$ cat config.mk
export PLATFORM = ihp-sg13g2
export DESIGN_NAME = move_cmd_scheduler
export DESIGN_NICKNAME = d
export VERILOG_FILES = /design/src/rtl/move_cmd_scheduler.sv
export SDC_FILE = /design/constraint.sdc
export NUM_CORES = 1
export LEC_CHECK = 0
export ABC_CLOCK_PERIOD_IN_PS = 3310
export BUFFER_PORTS_ARGS = -buffer_cell sg13g2_buf_2
export CORE_MARGIN = 20
export CORE_UTILIZATION = 63
export DETAILED_ROUTE_END_ITERATION = 6
export HOLD_SLACK_MARGIN = 0.02
export PLACE_DENSITY = 0.87
export SLEW_MARGIN = 5
export SYNTH_ARGS = -nofsm -noshare
export SYNTH_HDL_FRONTEND = slang
export SYNTH_SLANG_ARGS = --single-unit
$ cat constraint.sdc
create_clock -name clk -period 3.31 [get_ports clk]
set_input_delay 0 -clock clk [delete_from_list [all_inputs] [get_ports clk]]
set_output_delay 0 -clock clk [all_outputs]
set_load 0.1 [all_outputs]
$ cat src/rtl/move_cmd_scheduler.sv
// Queues keyboard move pulses as coalesced direction commands and releases
// at most one per video frame to the movement block over valid/ready.
module move_cmd_scheduler #(
  parameter int unsigned DEPTH   = 4,
  parameter int unsigned MAX_RUN = 15
) (
  input  logic                     clk,
  input  logic                     rst,
  input  logic                     move_up,
  input  logic                     move_down,
  input  logic                     move_left,
  input  logic                     move_right,
  input  logic                     frame_tick,
  input  logic                     cmd_ready,
  output logic                     cmd_valid,
  output logic [1:0]               cmd_dir,
  output logic [3:0]               cmd_run,
  output logic [$clog2(DEPTH):0]   fifo_count,
  output logic                     overflow,
  output logic [7:0]               drop_count
);

  localparam int unsigned PTR_W = $clog2(DEPTH);
  localparam int unsigned CNT_W = PTR_W + 1;
  localparam int unsigned RUN_W = 4;
  localparam int unsigned DIR_W = 2;

  typedef enum logic {IDLE, HOLD} state_e;

  state_e             state_q, state_d;
  logic [DIR_W-1:0]   dir_mem_q [DEPTH];
  logic [DIR_W-1:0]   dir_mem_d [DEPTH];
  logic [RUN_W-1:0]   run_mem_q [DEPTH];
  logic [RUN_W-1:0]   run_mem_d [DEPTH];
  logic [PTR_W-1:0]   wr_ptr_q, wr_ptr_d;
  logic [PTR_W-1:0]   rd_ptr_q, rd_ptr_d;
  logic [CNT_W-1:0]   count_q, count_d;
  logic               cmd_valid_q, cmd_valid_d;
  logic [DIR_W-1:0]   cmd_dir_q, cmd_dir_d;
  logic [RUN_W-1:0]   cmd_run_q, cmd_run_d;
  logic               overflow_q, overflow_d;
  logic [7:0]         drop_q, drop_d;

  logic               press_c;
  logic [DIR_W-1:0]   press_dir_c;
  logic [PTR_W-1:0]   tail_c;
  logic               pop_c;
  logic               tail_pop_c;
  logic               coalesce_c;
  logic               push_c;
  logic               drop_c;

  // Press encode, queue decisions and FSM next state.
  always_comb begin
    state_d     = state_q;
    dir_mem_d   = dir_mem_q;
    run_mem_d   = run_mem_q;
    wr_ptr_d    = wr_ptr_q;
    rd_ptr_d    = rd_ptr_q;
    count_d     = count_q;
    cmd_valid_d = cmd_valid_q;
    cmd_dir_d   = cmd_dir_q;
    cmd_run_d   = cmd_run_q;
    overflow_d  = overflow_q;
    drop_d      = drop_q;

    press_c     = move_up | move_down | move_left | move_right;
    press_dir_c = DIR_W'(0);
    if (move_up)         press_dir_c = DIR_W'(0);
    else if (move_down)  press_dir_c = DIR_W'(1);
    else if (move_left)  press_dir_c = DIR_W'(2);
    else if (move_right) press_dir_c = DIR_W'(3);

    tail_c     = wr_ptr_q - PTR_W'(1);
    pop_c      = (state_q == IDLE) && frame_tick && (count_q != CNT_W'(0));
    // With a single entry the tail is the head; a popped entry cannot grow.
    tail_pop_c = pop_c && (count_q == CNT_W'(1));
    coalesce_c = press_c && (count_q != CNT_W'(0)) &&
                 (dir_mem_q[tail_c] == press_dir_c) &&
                 (run_mem_q[tail_c] < RUN_W'(MAX_RUN)) && !tail_pop_c;
    push_c     = press_c && !coalesce_c && ((count_q != CNT_W'(DEPTH)) || pop_c);
    drop_c     = press_c && !coalesce_c && !push_c;

    if (coalesce_c) run_mem_d[tail_c] = run_mem_q[tail_c] + RUN_W'(1);
    if (push_c) begin
      dir_mem_d[wr_ptr_q] = press_dir_c;
      run_mem_d[wr_ptr_q] = RUN_W'(1);
      wr_ptr_d            = wr_ptr_q + PTR_W'(1);
    end
    if (drop_c) begin
      overflow_d = 1'b1;
      if (drop_q != 8'hFF) drop_d = drop_q + 8'd1;
    end

    case ({push_c, pop_c})
      2'b10:   count_d = count_q + CNT_W'(1);
      2'b01:   count_d = count_q - CNT_W'(1);
      default: count_d = count_q;
    endcase

    case (state_q)
      IDLE: begin
        if (pop_c) begin
          state_d     = HOLD;
          cmd_valid_d = 1'b1;
          cmd_dir_d   = dir_mem_q[rd_ptr_q];
          cmd_run_d   = run_mem_q[rd_ptr_q];
          rd_ptr_d    = rd_ptr_q + PTR_W'(1);
        end
      end
      HOLD: begin
        if (cmd_ready) begin
          state_d     = IDLE;
          cmd_valid_d = 1'b0;
        end
      end
      default: begin
        state_d     = IDLE;
        cmd_valid_d = 1'b0;
      end
    endcase
  end

  always_ff @(posedge clk or negedge rst) begin
    if (!rst) begin
      state_q     <= IDLE;
      for (int i = 0; i < int'(DEPTH); i++) begin
        dir_mem_q[i] <= DIR_W'(0);
        run_mem_q[i] <= RUN_W'(0);
      end
      wr_ptr_q    <= PTR_W'(0);
      rd_ptr_q    <= PTR_W'(0);
      count_q     <= CNT_W'(0);
      cmd_valid_q <= 1'b0;
      cmd_dir_q   <= DIR_W'(0);
      cmd_run_q   <= RUN_W'(0);
      overflow_q  <= 1'b0;
      drop_q      <= 8'd0;
    end else begin
      state_q     <= state_d;
      dir_mem_q   <= dir_mem_d;
      run_mem_q   <= run_mem_d;
      wr_ptr_q    <= wr_ptr_d;
      rd_ptr_q    <= rd_ptr_d;
      count_q     <= count_d;
      cmd_valid_q <= cmd_valid_d;
      cmd_dir_q   <= cmd_dir_d;
      cmd_run_q   <= cmd_run_d;
      overflow_q  <= overflow_d;
      drop_q      <= drop_d;
    end
  end

  assign cmd_valid  = cmd_valid_q;
  assign cmd_dir    = cmd_dir_q;
  assign cmd_run    = cmd_run_q;
  assign fifo_count = count_q;
  assign overflow   = overflow_q;
  assign drop_count = drop_q;

endmodule

==> flow_metrics.py <==
metrics = {
    "sta": {
        "drv_fanout": 0,
        "rsz0062_at_grt": "false",
        "drv_slew": 0,
        "finalSetupTns_ns": 0,
        "relSlewSlack": 0.851,
        "fin_worst_skew_ns": 0.00326,
        "fin_crit_sh": 0.645,
        "worst_pin_slew_ns": 0.373,
        "period_needed_ns": 2.14,
        "hold_violations": 0,
        "setup_violations": 0,
        "fmax_mhz": 468,
    },
    "route": {
        "wl_per_cell_um": 27.8,
        "drtIter0Drc": 107,
        "dr.pass1.iters": 4,
        "dr_wl_metal4_um": 315,
        "num_vias": 1791,
        "drt_wl_total_mm": 7.26,
        "wl_metal2_mm": 3.79,
        "ant_nets": 0,
        "drc": 0,
        "vias_per_cell": 6.86,
        "routed-wl-metal3_mm": 3.16,
    },
    "clocking": {
        "cts_resized": 0,
        "clk_path_buf_depth": 2,
        "cts_inserted_buffers": 9,
        "clkLatencyLatePin_ns": 0.23,
        "htree_levels": 3,
        "cts_root_buffer": "buf_4",
        "clk_pin_slew_ns": 0.04,
        "cts_sinks": 48,
        "cts_tree": "done",
    },
    "pwr": {
        "ir_worst_vdd_v": 0.00561,
        "leakage_nw": 142,
        "p_per_area_nw_per_um2": 518,
    },
    "setup_path": {
        "end_kind": "register",
        "arrival_ns": 2.25,
        "required_ns": 3.42,
        "cp_num_buf_inv": 2,
        "startpoint_type": "register",
        "slowest_stage": "nand3b_1",
        "critPathKind": "reg2reg",
        "cp_top_family": "simple AND/OR/NAND/NOR gates",
        "r2r_slack_ns": 1.17,
        "r2r-end": "dir_mem_q[7]",
        "worstReg2RegStart": "wr_ptr_q[0]",
        "path_max_fanout": 8,
        "slowest_delay_ns": 0.36,
        "path_cells": "buf_1 > mux4_1 > nand4_1 > nand4_1 > buf_1 > nand3b_1 > or3_1 > mux2_1",
        "worstRegToRegCells": 8,
    },
    "hold_path": {
        "hold_path_class": "in2reg",
        "min_to": "dir_mem_q[1]",
        "min_from": "move_down",
        "hold_path_depth": 3,
    },
    "final_layout": {
        "nNetsFinal": 271,
        "layout_commonest_cell": "dfrbpq_1",
        "final_layout_size_suffix_gt1_frac": 0.153,
        "synthToLayoutAreaGrowth_pct": 7.80,
        "mostFrequentLayoutCells": "48 x dfrbpq_1, 26 x buf_2, 21 x nor2_1",
        "design_area_um2": 4940,
        "n_antenna_cell": 0,
    },
    "placement": {
        "io_buffer_count": 26,
        "place_congestion": 0.485,
        "dp_hpwl_mm": 5.60,
        "post_dp_cell_area_um2": 4780,
    },
    "grt": {
        "grt_pass1_wl_mm": 12.0,
        "grt_max_degree": 9,
        "gr-usage-all-layers": 0.0679,
        "antenna_found_initial": 0,
        "grt_pass1_vias": 1914,
        "grt_overflow_total": 0,
    },
    "die": {
        "rows": 21,
        "io_pins": 27,
        "die_h_um": 125,
        "start_util": 0.679,
        "die-area_um2": 15700,
        "core_area_um2": 6740,
        "die-width_um": 125,
        "taps": 0,
    },
    "synth": {
        "syn_area_per_cell_um2": 20.7,
        "yosysUniqueCellTypes": 30,
        "ys_ff_latch": 48,
        "yosysSeqAreaShare": 0.513,
        "synthCells": 221,
        "synthesis.nets": 229,
        "yosysWarnings": 1,
        "syn_area_um2": 4580,
        "synth_ff_type": "dfrbpq_1",
    },
    "run": {
        "max-cap-violations": 0,
    },
    "run_status": {
        "status": "completed",
    },
}
## cells by family after synthesis
logic type | Yosys count | share of synthesized area
buffers and inverters | 14 | 0.0345
AOI/OAI and AO/OA | 13 | 0.0309
and+or+nand+nor | 100 | 0.199
xor gates and xnor gates | 15 | 0.0475
muxes | 31 | 0.175
DFF | 48 | 0.513
## cell usage after synthesis (all sizes together) (4+ instances only)
| cell | count | share of area |
|---|---|---|
| dfrbpq | 48 | 0.51 |
| nor2 | 24 | 0.040 |
| mux2 | 19 | 0.075 |
| nor3 | 18 | 0.039 |
| xnor2 | 13 | 0.041 |
| mux4 | 12 | 0.10 |
| nand2 | 12 | 0.019 |
| buf | 10 | 0.030 |
| nand2b | 8 | 0.016 |
| nand3 | 8 | 0.016 |
| and2 | 7 | 0.014 |
| a21o | 5 | 0.014 |
| nand4 | 5 | 0.012 |
| nor2b | 5 | 0.0099 |
| a21oi | 4 | 0.0079 |
| inv | 4 | 0.0048 |
## repair_timing
| action | in CTS | in global routing |
|---|---|---|
| setup buffers | 0 | 0 |
| hold endpoints to repair | 7 | 0 |
| hold buffers | 2 | 0 |
## per-stage QoR
step | utilization | power [mW] | setup slack, ns | instances | hold WS, ns
after floorplan | - | 2.17 | 1.76 | 221 | 0.0970
after CTS | 0.732 | 2.56 | 1.20 | 261 | 0.0479
after global placement | 0.708 | 2.31 | 1.34 | 250 | 0.200
final | 0.732 | 2.56 | 1.17 | 261 | 0.0587
after detailed placement | 0.708 | 2.34 | 1.25 | 250 | 0.200
after global routing | 0.732 | 2.67 | 1.01 | 261 | 0.0446
## layer usage
layer,share of wire,vias to the layer above,track usage
Metal1,-,918,-
Metal5,0,-,0
Metal3,0.43,48,0.104
Metal2,0.52,825,0.176
Metal4,0.043,0,0.000900
## area by class of cell
cell class / instances / area (µm²)
sequential: 48 / 2350
multi-input combinational: 159 / 2070
fill: 294 / 1810
timing repair buffer: 41 / 363
clock buffer: 9 / 131
inverter: 4 / 21.8
## worst max-delay path by stage
| stage | depth (start not counted) | slack (ns) | end | startpoint |
|---|---|---|---|---|
| 3_3_place_gp | 8 | 1.34 | dir_mem_q[7] | wr_ptr_q[0] |
| 6_report | 8 | 1.17 | dir_mem_q[7] | wr_ptr_q[0] |
| 5_1_grt | 8 | 1.01 | dir_mem_q[6] | wr_ptr_q[0] |
| 2_1_floorplan | 9 | 1.76 | dir_mem_q[6] | fifo_count[0] |
| 3_5_place_dp | 8 | 1.25 | dir_mem_q[7] | wr_ptr_q[0] |
| 4_1_cts | 8 | 1.20 | dir_mem_q[7] | wr_ptr_q[0] |
## power by group
group	switching, mW	internal [mW]	total, mW
clock	0.116	0.0999	0.216
sequential	0.148	1.09	1.24
combinational	0.626	0.476	1.10
total	0.891	1.67	2.56
## worst register-to-register path, delay by kind of cell, from the launching register on
kind	cells	stage delay (ns)
flip-flops	1	0.33
AND/OR/NAND/NOR	4	0.90
multiplexers	2	0.40
buffers and inverters	2	0.40
## registers in the layout (all words and copies together) (netlist names)
signal and cells:
cmd_dir 2, cmd_run 4, cmd_valid 1, dir_mem_q 8
drop_count 8, fifo_count 3, overflow 1, rd_ptr_q 2
run_mem_q 16, state_q 1, wr_ptr_q 2
Note: power is estimated with default switching activity, not from simulation.
